`src/rtl/pcm_fs_pkg.sv`:
```
// pcm_fs_pkg: shared definitions for the pcm_fs_sampler slice.
//   ACC_W  - phase accumulator width
//   rate_e - run-time rate codes (0..3 = 32 / 44.1 / 48 / 96 kHz)
//   fs_hz  - sample rate in Hz for a rate code
package pcm_fs_pkg;

  localparam int unsigned ACC_W = 32;

  typedef enum logic [1:0] {
    RATE_32K  = 2'd0,
    RATE_44K1 = 2'd1,
    RATE_48K  = 2'd2,
    RATE_96K  = 2'd3
  } rate_e;

  function automatic logic [ACC_W-1:0] fs_hz(input rate_e code);
    logic [ACC_W-1:0] hz;
    case (code)
      RATE_32K:  hz = ACC_W'(32000);
      RATE_44K1: hz = ACC_W'(44100);
      RATE_48K:  hz = ACC_W'(48000);
      default:   hz = ACC_W'(96000);
    endcase
    return hz;
  endfunction

endpackage

```
`src/rtl/fs_phase_acc.sv`:
```
// fs_phase_acc: fractional phase accumulator producing the fs tick and strobe.
//   clk, reset_n - pixel clock, async active-low reset
//   rate_sel     - requested rate code, adopted only at a tick
//   tick         - combinational: this cycle completes a sample period
//   pcm_fs       - registered fs strobe, rises the cycle after tick
module fs_phase_acc
  import pcm_fs_pkg::*;
#(
  parameter int unsigned CLOCK_FREQ_HZ = 74250000,
  parameter logic [1:0]  RESET_RATE    = 2'd2
) (
  input  logic       clk,
  input  logic       reset_n,
  input  logic [1:0] rate_sel,
  output logic       tick,
  output logic       pcm_fs
);

  localparam logic [ACC_W-1:0] CLK_LIM  = ACC_W'(CLOCK_FREQ_HZ);
  localparam logic [ACC_W-1:0] HALF_LIM = ACC_W'(CLOCK_FREQ_HZ / 2);

  logic [ACC_W-1:0] acc;
  logic [ACC_W-1:0] nxt;
  rate_e            rate_reg;

  // acc < 2^31 and fs < 2^31, so the sum cannot wrap 32 bits.
  always_comb begin
    nxt  = acc + fs_hz(rate_reg);
    tick = (nxt >= CLK_LIM);
  end

  always_ff @(posedge clk or negedge reset_n) begin
    if (!reset_n) begin
      acc      <= '0;
      rate_reg <= rate_e'(RESET_RATE);
      pcm_fs   <= 1'b0;
    end else begin
      acc <= tick ? (nxt - CLK_LIM) : nxt;
      if (tick) begin
        rate_reg <= rate_e'(rate_sel);
        pcm_fs   <= 1'b1;
      end else if (nxt >= HALF_LIM) begin
        pcm_fs <= 1'b0;
      end
    end
  end

endmodule

```
`src/rtl/pcm_fs_sampler.sv`:
```
// pcm_fs_sampler: fs generator plus one-deep PCM holding buffer for hdmi_tx.
//   clk, reset_n          - pixel clock, async active-low reset
//   rate_sel              - 0/1/2/3 = 32/44.1/48/96 kHz, applied at a sample boundary
//   mute                  - zero the sample taken at the next tick
//   in_valid/in_ready     - upstream handshake, in_data channel 0 in LSBs
//   underrun_clr          - clears sticky underrun (and counter when present)
//   pcm_fs, pcm_data      - fs strobe and current output sample
//   underrun              - sticky: a tick found the buffer empty
//   underrun_cnt          - saturating underrun count, only with PCMFS_UNDERRUN_CNT_EN
module pcm_fs_sampler
  import pcm_fs_pkg::*;
#(
  parameter int unsigned CLOCK_FREQ_HZ    = 74250000,
  parameter int unsigned CHANNELS         = 2,
  parameter int unsigned PCM_WIDTH        = 24,
  parameter logic [1:0]  RESET_RATE       = 2'd2,
  parameter bit          HOLD_ON_UNDERRUN = 1'b1
) (
  input  logic                          clk,
  input  logic                          reset_n,
  input  logic [1:0]                    rate_sel,
  input  logic                          mute,
  input  logic                          in_valid,
  output logic                          in_ready,
  input  logic [CHANNELS*PCM_WIDTH-1:0] in_data,
  input  logic                          underrun_clr,
  output logic                          pcm_fs,
  output logic [CHANNELS*PCM_WIDTH-1:0] pcm_data,
  output logic                          underrun
`ifdef PCMFS_UNDERRUN_CNT_EN
  ,
  output logic [15:0]                   underrun_cnt
`endif
);

  localparam int unsigned DW = CHANNELS * PCM_WIDTH;

  logic          tick;
  logic          full;
  logic [DW-1:0] buffer;
  logic          xfer;
  logic          unr_set;

  fs_phase_acc #(
    .CLOCK_FREQ_HZ (CLOCK_FREQ_HZ),
    .RESET_RATE    (RESET_RATE)
  ) u_phase (
    .clk      (clk),
    .reset_n  (reset_n),
    .rate_sel (rate_sel),
    .tick     (tick),
    .pcm_fs   (pcm_fs)
  );

  assign in_ready = ~full;

  always_comb begin
    xfer    = in_valid & ~full;
    unr_set = tick & ~full;
  end

  // A transfer landing on an empty-buffer tick still counts as an underrun
  // for that tick, but fills the buffer for the following one.
  always_ff @(posedge clk or negedge reset_n) begin
    if (!reset_n) begin
      full     <= 1'b0;
      buffer   <= '0;
      pcm_data <= '0;
      underrun <= 1'b0;
    end else begin
      full <= xfer | (full & ~tick);
      if (xfer) begin
        buffer <= in_data;
      end
      if (tick) begin
        if (full) begin
          pcm_data <= mute ? '0 : buffer;
        end else if (!HOLD_ON_UNDERRUN) begin
          pcm_data <= '0;
        end
      end
      if (unr_set) begin
        underrun <= 1'b1;
      end else if (underrun_clr) begin
        underrun <= 1'b0;
      end
    end
  end

`ifdef PCMFS_UNDERRUN_CNT_EN
  always_ff @(posedge clk or negedge reset_n) begin
    if (!reset_n) begin
      underrun_cnt <= '0;
    end else if (underrun_clr) begin
      underrun_cnt <= unr_set ? 16'd1 : 16'd0;
    end else if (unr_set && (underrun_cnt != '1)) begin
      underrun_cnt <= underrun_cnt + 16'd1;
    end
  end
`endif

endmodule

```
`config.mk`:
```
export PLATFORM = ihp-sg13g2
export DESIGN_NAME = pcm_fs_sampler
export DESIGN_NICKNAME = d
export VERILOG_FILES = /design/src/rtl/pcm_fs_pkg.sv /design/src/rtl/fs_phase_acc.sv /design/src/rtl/pcm_fs_sampler.sv
export SDC_FILE = /design/constraint.sdc
export NUM_CORES = 1
export LEC_CHECK = 0
export BUFFER_PORTS_ARGS = -buffer_cell sg13g2_buf_2
export CORE_ASPECT_RATIO = 0.9
export CORE_MARGIN = 25
export CORE_UTILIZATION = 53
export DETAILED_ROUTE_END_ITERATION = 12
export GPL_ROUTABILITY_DRIVEN = 0
export PLACE_DENSITY_LB_ADDON = 0.12
export RECOVER_POWER = 25
export SYNTH_ARGS = -nofsm -noshare
export SYNTH_HDL_FRONTEND = slang
export SYNTH_SLANG_ARGS = --single-unit
```
`constraint.sdc`:
```
create_clock -name clk -period 2.2 [get_ports clk]
set_input_delay 0.44 -clock clk [delete_from_list [all_inputs] [get_ports clk]]
set_output_delay 0.44 -clock clk [all_outputs]
set_load 0.005 [all_outputs]
```
Yosys cells after proc, flatten, opt, wreduce, memory -nomap -nowiden
Cells that the tools add are included.
- bits in registers: 133
- word-level logic and storage cells: 30
- output and inout port bits: 51
- $add $sub $neg: 2
- bitwise gates (word level): 6
- equal/unequal tests: 2
- mux-type cells: 7
- magnitude comparators: 2
- reduce and logical (&&, ||, !) cells: 4
- operators by type and width (operator ; count):
    17-bit one-hot mux with 3 select lines ; 1
    48-bit 2-to-1 mux ; 1
    32-bit by 17-bit adder with 32-bit output ; 1
    32-bit by 26-bit >= comparator with 1-bit output (second input constant) ; 1
    32-bit by 27-bit >= comparator with 1-bit output (second input constant) ; 1
    32-bit 2-to-1 mux ; 1
    32-bit by 27-bit subtractor with 32-bit output (second input constant) ; 1
    1-bit 2-to-1 mux ; 4
    2-bit nonzero test ; 2
    1-bit AND ; 3
    2-bit by 1-bit == test with 1-bit output (second input constant) ; 1
    2-bit == test (second input constant) ; 1
    2-bit logical NOT ; 1
    1-bit NOT ; 2
    2-bit AND reduction ; 1
    1-bit OR ; 1

Longest topological paths before layout
Gate-level depths: netlist of run 1.
- depth after elaboration: 7
- depth in mapped cells: 17
- depth with buffers taken out: 10

By module
From an unflattened synthesis of run 1, not the netlist that was laid out.
- cell total of the unflattened synthesis: 714
- area, all modules: 13191.8 um2
- modules (own cells, without submodules) (module ; seq. area each (um2) ; instances ; area an instance (um2) ; cells each):
    pcm_fs_sampler ; 4800.9 ; 1 ; 7275.7 ; 265
    fs_phase_acc ; 1616.6 ; 1 ; 5916.0 ; 449

Worst setup path after synthesis of run 1
Ideal clock, no wire load.
- path kind: reg2reg
- start: register u_phase.rate_reg[0]
- end: register pcm_data[27]
- path slack: -0.059 ns
- period minus slack after synthesis: 2.259 ns
- stages on the path, launching flop included: 17
- data arrival time: 2.137 ns
- cells stage by stage: dfrbpq_1 -> buf_8 -> nand4_1 -> buf_2 -> nor3_2 -> o21ai_1 -> xnor2_1 -> nand4_1 -> a221oi_1 -> buf_4 -> a221oi_1 -> a21o_1 -> buf_4 -> a21oi_2 -> buf_8 -> buf_16 -> mux2_1
- word-level cells in the longest chain between the ends: 5
- ends and longest elaborated chain (element ; RTL line ; source):
    start, declared ; fs_phase_acc.sv:24 ; rate_e rate_reg;
    start signal, assigned ; fs_phase_acc.sv:35 ; rate_reg <= rate_e'(RESET_RATE);
    start signal, assigned ; fs_phase_acc.sv:40 ; rate_reg <= rate_e'(rate_sel);
    2-bit == test (tied with other cells) ; pcm_fs_pkg.sv:18 ; case (code)
    17-bit one-hot mux with 3 select lines (*) ; pcm_fs_pkg.sv:18 ;
    32-bit by 17-bit adder with 32-bit output (*) ; fs_phase_acc.sv:28 ; nxt = acc + fs_hz(rate_reg);
    32-bit by 27-bit >= comparator with 1-bit output (*) ; fs_phase_acc.sv:29 ; tick = (nxt >= CLK_LIM);
    2-bit AND reduction (no line) (*) ; -- ;
    end signal, assigned ; pcm_fs_sampler.sv:77 ; pcm_data <= mute ? '0 : buffer;
    end, declared ; pcm_fs_sampler.sv:28 ; output logic [CHANNELS*PCM_WIDTH-1:0] pcm_data,
Mark *: on every way between the ends. The rest lies on a longest branch, timed or not.
A chain may end at the register's enable or synchronous reset.

Worst setup path in the final report of run 1
- start: register u_phase.rate_reg[1]
- end: register u_phase.acc[20]
- word-level cells in the longest chain between the ends: 5
- ends and longest elaborated chain (element ; RTL line ; source):
    2-bit == test (tied with other cells) ; pcm_fs_pkg.sv:18 ;
    17-bit one-hot mux with 3 select lines (*) ; pcm_fs_pkg.sv:18 ;
    32-bit by 17-bit adder with 32-bit output (*) ; fs_phase_acc.sv:28 ;
    32-bit by 27-bit subtractor with 32-bit output / 32-bit by 27-bit >= comparator with 1-bit output (equally long branches) ; fs_phase_acc.sv:38, fs_phase_acc.sv:29 ;
    32-bit 2-to-1 mux (*) ; fs_phase_acc.sv:38 ; acc <= tick ? (nxt - CLK_LIM) : nxt;
    end signal, assigned ; fs_phase_acc.sv:38 ;
    end, declared ; fs_phase_acc.sv:22 ; logic [ACC_W-1:0] acc;
Marked as above.

==> results of run 1 <==
worst max-delay path by stage:
| stage | start | to | cells after the start |
|---|---|---|---|
| after CTS | u_phase.rate_reg[1]$_DFFE_PN1P_ | pcm_data[44]$_DFFE_PN0P_ | 14 |
| after detailed placement | u_phase.rate_reg[1]$_DFFE_PN1P_ | underrun$_DFFE_PN0P_ | 15 |
| after global routing | u_phase.rate_reg[1]$_DFFE_PN1P_ | u_phase.acc[20]$_DFF_PN0_ | 17 |
| after floorplan | u_phase.rate_reg[0]$_DFFE_PN0P_ | pcm_data[27]$_DFFE_PN0P_ | 16 |
| final | u_phase.rate_reg[1]$_DFFE_PN1P_ | u_phase.acc[20]$_DFF_PN0_ | 17 |
| after global placement | u_phase.rate_reg[1]$_DFFE_PN1P_ | underrun$_DFFE_PN0P_ | 15 |
cells in the mapped netlist, drive strengths merged:
cell type / instances
xor2: 9
nand2b: 15
buf: 63
mux2: 103
a22oi: 9
a21o: 11
nand3: 15
or4: 5
nand2: 34
xnor2: 27
dfrbpq: 131
a21oi: 30
a221oi: 22
and2: 19
nand3b: 9
nor2b: 66
and4: 7
nor2: 34
and3: 10
o21ai: 57
or3: 6
nor3: 19
inv: 19
or2: 8
nand4: 7
nor4: 9
cell families after synthesis:
group / share of synthesized area, %
AOI/OAI and AO/OA: 10.1
and+or+nand+nor: 18.4
buffers and inverters: 5.81
DFF: 47.9
xor gates and xnor gates: 3.90
muxes: 13.9
layer usage:
layer   vias to the layer above  GRT usage, %  wire length (um)
Metal1                     3387             -                 -
Metal5                        -             0                 3
Metal3                      219          14.4             13300
Metal2                     3195          22.5             15900
Metal4                        2         0.154              1120
repair_timing:
item | in CTS | in global routing
endpoints found under the hold margin | 0 | 0
setup endpoints to repair | 76 | 81
pin swaps | 14 | 38
setup buffers | 29 | 24
resized for setup | 21 | 64
worst max-delay path, stage by stage, from the launching register on:
cell and delay [ns]:
dfrbpq_2 0.23, buf_8 0.10, nor2b_2 0.08, a221oi_1 0.19
buf_1 0.12, o21ai_1 0.10, buf_1 0.09, a221oi_1 0.10
buf_2 0.14, o21ai_1 0.08, buf_2 0.10, a221oi_1 0.21
a21o_1 0.18, buf_2 0.09, buf_8 0.08, buf_16 0.08
a221oi_1 0.07, nor4_1 0.15
power groups by stage:
| stage | clock, mW | sequential (mW) | combinational [mW] |
|---|---|---|---|
| finish | 3.03 | 3.75 | 0.467 |
| CTS | 3.05 | 3.75 | 0.467 |
| global route | 3.17 | 3.77 | 0.497 |
| global placement | 0 | 3.76 | 0.445 |
| floorplan | 0 | 3.73 | 0.342 |
| detailed placement | 0 | 3.77 | 0.458 |
metrics by stage:
step | cells | util, % | hold WS [ns]
after floorplan | 744 | - | 0.273
after global placement | 974 | 62.3 | 0.276
after detailed placement | 976 | 62.4 | 0.292
after CTS | 1057 | 69.9 | 0.208
after global routing | 1075 | 72.3 | 0.197
final | 1075 | 72.3 | 0.222
layout make-up:
type / instances / area, um2 / area share, %
timing repair buffer: 342 / 3390 / 19.0
sequential: 131 / 6430 / 36.1
clock inverter: 3 / 16.3 / 0.0918
clock buffer: 49 / 1500 / 8.45
inverter: 19 / 103 / 0.581
multi-input combinational: 531 / 6350 / 35.7
==> metrics.txt, run 1 <==
outcome=finished with violations; violated checks=max-fanout violations, negative setup slack; CP Capture Type=register; Synth Register Bits=131; Max-slew headroom=85.5%; syn_area_per_cell=18.0 um2; final slew viol count=0; pins over their fanout limit=1; clock slew at reported path FFs=0.03 ns; Overall Power=7.25 mW; commonest non-fill, non-tap cell in the layout=buf_1; antenna violations before repair=0; P&R area growth vs syn=32.7%; pin count of the biggest net entering global routing=17; reg2reg start=u_phase.rate_reg[1]$_DFFE_PN1P_; Slew @ Worst Pin=0.363 ns; GRT Total Usage=9.00%; Finish-stage setup viols=80; DR vias=6803; input/output buffers=105; Avg WL per Cell=28.2 um; clk buf depth=3; Power Dens Cells=408 nW/um2; final hold vios=0; sequential fraction of the synthesis area=47.9%; Nets=1129; Max FO, Critical Path=8; register-to-register setup slack=-0.14 ns; synth unique cells=34; Remaining DRCs=0; total number of yosys warnings=1; unrepaired setup endpoints after global routing=yes; worst vdd ir=10.4 mV; post-route cell area=17800 um2; setup_tns=-6.71 ns; Post-Place Setup Slack=-0.126 ns; WHS Endpoint=u_phase.rate_reg[1]$_DFFE_PN1P_; Final HPWL DP=22400 um; switching share of total power=15.6%; R2R Path End=u_phase.acc[20]$_DFF_PN0_; CP Class=register to register; vias in the first global route=6994; cts hold-fix bufs=0; Mapped Cells=744; R2R cell count=17; Final Cycle Share=106%; clock latency on the worst-skew pair=0.37 ns; Tap Cells=0; CTS tree=built; die area=43700 um2; DR vias/cell=6.33; htree depth=5; Worst Skew=0.00577 ns; Placed Instance Area=15400 um2; crit path DAT=2.57 ns; Die X=218 um; fmax=427 MHz; commonest cells after routing, fill and taps aside=buf_1, buf_2, dfrbpq_1, mux2_1, nor2b_1; iteration count of the initial detailed-routing pass=5; final WL=30400 um; share of post-route cells with drive strength above 1=24.4%; grt total ovfl=0; n_diodes=0; combinational power share=6.4%; area of the mapped netlist=13400 um2; LEAKAGE=590 nW; P_sw=1.13 mW; WP data required=2.42 ns; Synth top area share=47.9%; first-pass GRT wire length=46100 um; Die Span Y=201 um; Syn Nets=799; 1st-iter DRT viols=488; post-synth top area cell=dfrbpq_1; effective utilization at floorplan=54.5%; final worst slack=-0.142 ns; total CTS buffers=49; post-route ant nets=0; Int Pwr=6.12 mW; core area=24600 um2; biggest regs=buffer: 48 flops, pcm_data: 48 flops, u_phase.acc: 30 flops; part of the power in registers=51.7%; CTS sink cnt=131; Max Cap Viol=0; Worst Hold Path Cells=2; Clk pwr share=41.8%; Clk Tree Root Cell=buf_8; critical hold path startpoint=rate_sel[1]; hold crit path type=input port to register; nature of the critical path startpoint=register; Tmin final=2.34 ns; top area cells in the synthesized netlist=dfrbpq_1, mux2_1, nor2b_1; row count=39; Ports=106; Fillers=1045
Power figures use the tool's default switching activity.
==> inputs of run 2 (changes only) <==
- ABC_CLOCK_PERIOD_IN_PS: default -> 2200
- TNS_END_PERCENT: default -> 30
==> run 2 against run 1 <==
  * The run still ends with max-fanout violations, negative setup slack unresolved
  * Wire length decreased by 1.1%
  * Combinational power is essentially flat
  * Flip-flop and latch count is the same
  * Worst hold slack improved by 0.0022 ns
  * Utilization shrank 0.65 points
  * Sequential power about the same
  * First-iteration DRC count up 0.20%
  * Cell count shrank 0.28%
  * Critical path type unchanged
  * Largest cell class unchanged
==> metrics.txt, run 2 (same netlist as run 1, synthesis figures left out) <==
switching share of total power=15.6% (-0.024 points); CP Capture Type=register; Worst Skew=0.00582 ns (+0.0000555 ns); Avg WL per Cell=28.0 um (-0.82%); Int Pwr=6.12 mW (about the same); LEAKAGE=594 nW (+0.72%); DR vias/cell=6.31 (-0.27%); Max FO, Critical Path=8 (unchanged); biggest regs=buffer: 48 flops, pcm_data: 48 flops, u_phase.acc: 30 flops; clock latency on the worst-skew pair=0.37 ns (about the same); violated checks=max-fanout violations, negative setup slack; critical hold path startpoint=rate_sel[1]; CTS sink cnt=131 (unchanged); final slew viol count=0 (unchanged); combinational power share=6.4% (about the same); sequential cell area=6430 um2 (unchanged); Nets=1126 (-0.27%); CP Buf/Inv Count=4 (-4); Tmin final=2.30 ns (-0.0450 ns); part of the power in registers=51.7% (about the same); total CTS buffers=49 (unchanged); Clk pwr share=41.8% (about the same); CTS tree=built; Slew @ Worst Pin=0.363 ns (-0.000146 ns); Post-Place Setup Slack=-0.126 ns (unchanged); Remaining DRCs=0 (unchanged); Finish-stage setup viols=75 (-6.3%); pin count of the biggest net entering global routing=17 (unchanged); antenna violations before repair=0 (unchanged); DR vias=6766 (-0.54%); post-route ant nets=0 (unchanged); Ports=106 (unchanged); 1st-iter DRT viols=489 (+0.20%); CP Class=register to register; worst path cell trace=buf_8, buf_16, nor2b_2, nor4_2, a221oi_1, xor2_1, nand4_1, a221oi_1, a221oi_1, a21o_1, a21oi_2, buf_8, buf_8, mux2_1; crit path DAT=2.54 ns (-0.03 ns); WP data required=2.44 ns (+0.02 ns); Fillers=1063 (+1.7%); commonest cells after routing, fill and taps aside=buf_1, buf_2, dfrbpq_1, mux2_1, nor2b_1; setup_tns=-5.06 ns (+1.65 ns); post-route cell area=17600 um2 (-0.90%); Max Cap Viol=0 (unchanged); clk buf depth=3 (unchanged); iteration count of the initial detailed-routing pass=5 (unchanged); crit path launch=u_phase.rate_reg[0]$_DFFE_PN0P_; worst vdd ir=13.1 mV (+26%); row count=39 (unchanged); Placed Instance Area=15400 um2 (unchanged); Die X=218 um (unchanged); Die Span Y=201 um (unchanged); final hold vios=0 (unchanged); pins over their fanout limit=1 (unchanged); fmax=435 MHz (+2.0%); first-pass GRT wire length=46100 um (unchanged); Top delay family on crit path=compound AO/OA/AOI/OAI gates; grt total ovfl=0 (unchanged); n_diodes=0 (unchanged); share of post-route cells with drive strength above 1=23.3% (-1.1 points); Tap Cells=0 (unchanged); outcome=finished with violations; highest cell delay on the worst timing path=0.24 ns (about the same); die area=43700 um2 (unchanged); commonest non-fill, non-tap cell in the layout=buf_1; Clk Tree Root Cell=buf_8; unrepaired setup endpoints after global routing=yes; reg2reg start=u_phase.rate_reg[0]$_DFFE_PN0P_; P_sw=1.13 mW (-0.18%); final worst slack=-0.0974 ns (+0.0450 ns); input/output buffers=105 (unchanged); Final Cycle Share=104% (-2.0 points); core area=24600 um2 (unchanged); nature of the critical path startpoint=register; worst hold slack=0.224 ns (+0.00225 ns); Final HPWL DP=22400 um (unchanged); P&R area growth vs syn=31.5%; hold crit path type=input port to register; CP max stage cell=a221oi_1; fin util=71.6% (-0.65 points); Max-slew headroom=85.5% (about the same); Power Dens Cells=411 nW/um2 (+0.88%); effective utilization at floorplan=54.5% (unchanged); GRT Total Usage=9.00% (unchanged); vias in the first global route=6994 (unchanged); final WL=30000 um (-1.1%); htree depth=5 (unchanged); Multi-input gate area=6310 um2 (-0.54%); clock slew at reported path FFs=0.03 ns (about the same)
## run 2: changes by cell type in the layout (fill, tap and decap cells not counted), sizes merged
cell	change
buf	-3
## run 2: final timing paths
path / slack, ns / end / cells after the start
max: -0.1 / pcm_data[5]$_DFFE_PN0P_ / 14
min: 0.22 / u_phase.rate_reg[1]$_DFFE_PN1P_ / 2
max reg2reg: -0.1 / pcm_data[5]$_DFFE_PN0P_ / 14
min reg2reg: 0.30 / underrun$_DFFE_PN0P_ / 2
max in group asynchronous: 1.10 / pcm_data[41]$_DFFE_PN0P_ / 4
min in group asynchronous: 0.53 / u_phase.acc[5]$_DFF_PN0_ / 2
## run 2: cell type report
| class | count | area share (%) |
|---|---|---|
| Inverter | 19 | 0.587 |
| Clock inverter | 3 | 0.0926 |
| Timing Repair Buffer | 339 | 18.5 |
| Sequential cell | 131 | 36.5 |
| Multi-Input combinational cell | 531 | 35.8 |
| Clock buffer | 49 | 8.53 |
## run 2: power by group through the flow
| stage | registers [mW] | logic [mW] | clock network [mW] |
|---|---|---|---|
| final | 3.75 | 0.467 | 3.03 |
| after global placement | 3.76 | 0.445 | 0 |
| after CTS | 3.75 | 0.467 | 3.05 |
| after floorplan | 3.73 | 0.342 | 0 |
| after detailed placement | 3.77 | 0.458 | 0 |
| after global routing | 3.77 | 0.496 | 3.17 |
## run 2: through the flow
| step | power, mW | std cells |
|---|---|---|
| global placement | 4.20 | 974 |
| global route | 7.43 | 1072 |
| floorplan | 4.07 | 744 |
| finish | 7.25 | 1072 |
| CTS | 7.27 | 1057 |
| detailed placement | 4.23 | 976 |
## run 2: layer usage
layer	routed length [um]	part of all wire (%)	GRT usage, %	vias up
Metal3	13200	44	14.4	238
Metal2	15600	52	22.5	3148
Metal4	1200	4.0	0.154	2
Metal5	11	0.037	0	-
Metal1	-	-	-	3378
## run 2: timing repair
action	4_1_cts	5_1_grt
hold buffers	0	0
setup buffers	29	21
pin swaps	14	32
endpoints found under the setup margin	76	81
resized for setup	21	47
==> inputs of run 3 (changes only) <==
- TNS_END_PERCENT: 30 -> 20
==> run 3 against run 2 <==
  * The run still ends with max-fanout violations, negative setup slack unresolved
  * Setup slack got worse by 0.023 ns
  * Critical path depth unchanged
  * Sequential share of layout area about the same
  * Power about the same
  * Wire length hardly changed
  * Register-to-register slack worse by 0.02 ns
  * Fmax is 0.98% lower
==> metrics.txt, run 3 (same netlist as run 1, synthesis figures left out) <==
Avg WL per Cell=28.0 um (+0.13%); worst hold slack=0.222 ns (-0.00240 ns); GRT Total Usage=9.00% (unchanged); Top Usage Layer GRT=Metal2; Tap Cells=0 (unchanged); unrepaired setup endpoints after global routing=yes; Nets=1125 (-0.089%); switching share of total power=15.6% (+0.048 points); final WL=30000 um (about the same); Tmin final=2.32 ns (+0.0226 ns); n_diodes=0 (unchanged); total CTS buffers=49 (unchanged); outcome=finished with violations; Worst Skew=0.00576 ns (-0.0000605 ns); iteration count of the initial detailed-routing pass=5 (unchanged); antenna violations before repair=0 (unchanged); WP data required=2.44 ns (about the same); worst vdd ir=13.2 mV (+0.61%); grt total ovfl=0 (unchanged); part of the power in registers=51.7% (about the same); Finish-stage setup viols=76 (+1.3%); Max-slew headroom=85.5% (about the same); input/output buffers=105 (unchanged); commonest non-fill, non-tap cell in the layout=buf_1; clk buf depth=3 (unchanged); Slew @ Worst Pin=0.363 ns (+0.0000622 ns); Int Pwr=6.12 mW (about the same); P_sw=1.13 mW (+0.37%); 1st-iter DRT viols=479 (-2.0%); post-route ant nets=0 (unchanged); fmax=431 MHz (-0.98%); Clk pwr share=41.9% (about the same); cts hold-fix bufs=0 (unchanged); Clk Tree Root Cell=buf_8; CP Class=register to register; core area=24600 um2 (unchanged); clock latency on the worst-skew pair=0.37 ns (about the same); non-filler cells, final=1071 (-0.093%); first-pass GRT wire length=46100 um (unchanged); Final HPWL DP=22400 um (unchanged); nature of the critical path startpoint=register; combinational power share=6.4% (about the same); crit path DAT=2.56 ns (+0.02 ns); clock slew at reported path FFs=0.03 ns (about the same); Fillers=1060 (-0.28%); commonest cells after routing, fill and taps aside=buf_1, buf_2, dfrbpq_1, mux2_1, nor2b_1; DR vias/cell=6.33 (+0.36%); htree depth=5 (unchanged); final slew viol count=0 (unchanged); CTS tree=built; final hold vios=0 (unchanged); final worst slack=-0.120 ns (-0.0226 ns); vias in the first global route=6994 (unchanged); setup_tns=-6.32 ns (-1.26 ns); row count=39 (unchanged); DR vias=6784 (+0.27%); CTS sink cnt=131 (unchanged); Max FO, Critical Path=8 (unchanged); pin count of the biggest net entering global routing=17 (unchanged); biggest regs=buffer: 48 flops, pcm_data: 48 flops, u_phase.acc: 30 flops; violated checks=max-fanout violations, negative setup slack; Final Cycle Share=105% (+1.0 points); Ports=106 (unchanged); GR Util Metal4=0.154% (unchanged); post-route cell area=17600 um2 (about the same); Power Dens Cells=412 nW/um2 (about the same); CP Capture Type=register; Metal3 global-route usage=14.4% (unchanged); effective utilization at floorplan=54.5% (unchanged); die area=43700 um2 (unchanged); share of post-route cells with drive strength above 1=23.2% (-0.072 points); Die Span Y=201 um (unchanged); Max Cap Viol=0 (unchanged); pins over their fanout limit=1 (unchanged); hold crit path type=input port to register; Die X=218 um (unchanged); Placed Instances=976 (unchanged); grt Metal2 use=22.5% (unchanged); Remaining DRCs=0 (unchanged); Placed Instance Area=15400 um2 (unchanged); LEAKAGE=595 nW (+0.19%); P&R area growth vs syn=31.5% (about the same)
run 3: area by class of cell:
class | instances | area [um2] | area share, %
Timing Repair Buffer | 338 | 3260 | 18.5
Clock buffer | 49 | 1500 | 8.53
Multi-Input combinational cell | 531 | 6310 | 35.8
Sequential cell | 131 | 6430 | 36.5
Clock inverter | 3 | 16.3 | 0.0926
Inverter | 19 | 103 | 0.587
run 3: timing repair:
| action | CTS | global route |
|---|---|---|
| endpoints found under the setup margin | 76 | 81 |
| resized for setup | 21 | 47 |
| endpoints found under the hold margin | 0 | 0 |
| setup buffers | 29 | 20 |
| pin swaps | 14 | 33 |
run 3: path summary, 6_finish.rpt:
check                                           startpoint                         endpoint  slack (ns)  cells after the start
hold / removal                                 rate_sel[1]  u_phase.rate_reg[1]$_DFFE_PN1P_        0.22                      2
min in group asynchronous                          reset_n         u_phase.acc[5]$_DFF_PN0_        0.54                      2
setup reg to reg           u_phase.rate_reg[0]$_DFFE_PN0P_         pcm_data[40]$_DFFE_PN0P_       -0.12                     14
hold reg to reg                       underrun$_DFFE_PN0P_             underrun$_DFFE_PN0P_        0.30                      2
setup / recovery           u_phase.rate_reg[0]$_DFFE_PN0P_         pcm_data[40]$_DFFE_PN0P_       -0.12                     14
max in group asynchronous                          reset_n         pcm_data[41]$_DFFE_PN0P_        1.09                      4
run 3: metrics by stage:
stage	util [%]	power, mW	worst slack (ns)
floorplan	-	4.07	-0.0546
global placement	62.3	4.20	-0.0823
detailed placement	62.4	4.23	-0.126
CTS	69.9	7.27	-0.0167
global route	71.6	7.43	-0.279
finish	71.6	7.26	-0.120
run 3: worst max-delay path, stage by stage, from the launching register on:
cell and delay, ns:
dfrbpq_2 0.21, buf_8 0.10, buf_16 0.08, nor2b_2 0.09, nor4_2 0.06, a221oi_1 0.24, xor2_1 0.18, nand4_1 0.17
a221oi_1 0.24, a221oi_1 0.16, a21o_1 0.16, a21oi_2 0.13, buf_8 0.13, buf_16 0.09, mux2_1 0.16
run 3: power groups by stage:
stage	logic [mW]	registers (mW)	clock network (mW)
2_1_floorplan	0.342	3.73	0
3_3_place_gp	0.445	3.76	0
3_5_place_dp	0.458	3.77	0
4_1_cts	0.467	3.75	3.05
5_1_grt	0.496	3.77	3.17
6_report	0.467	3.75	3.04
run 3: layer usage:
metal   up-vias  routed length (um)
Metal1     3376                   -
Metal3      234               13200
Metal4        4                1090
Metal5        -                  21
Metal2     3170               15700
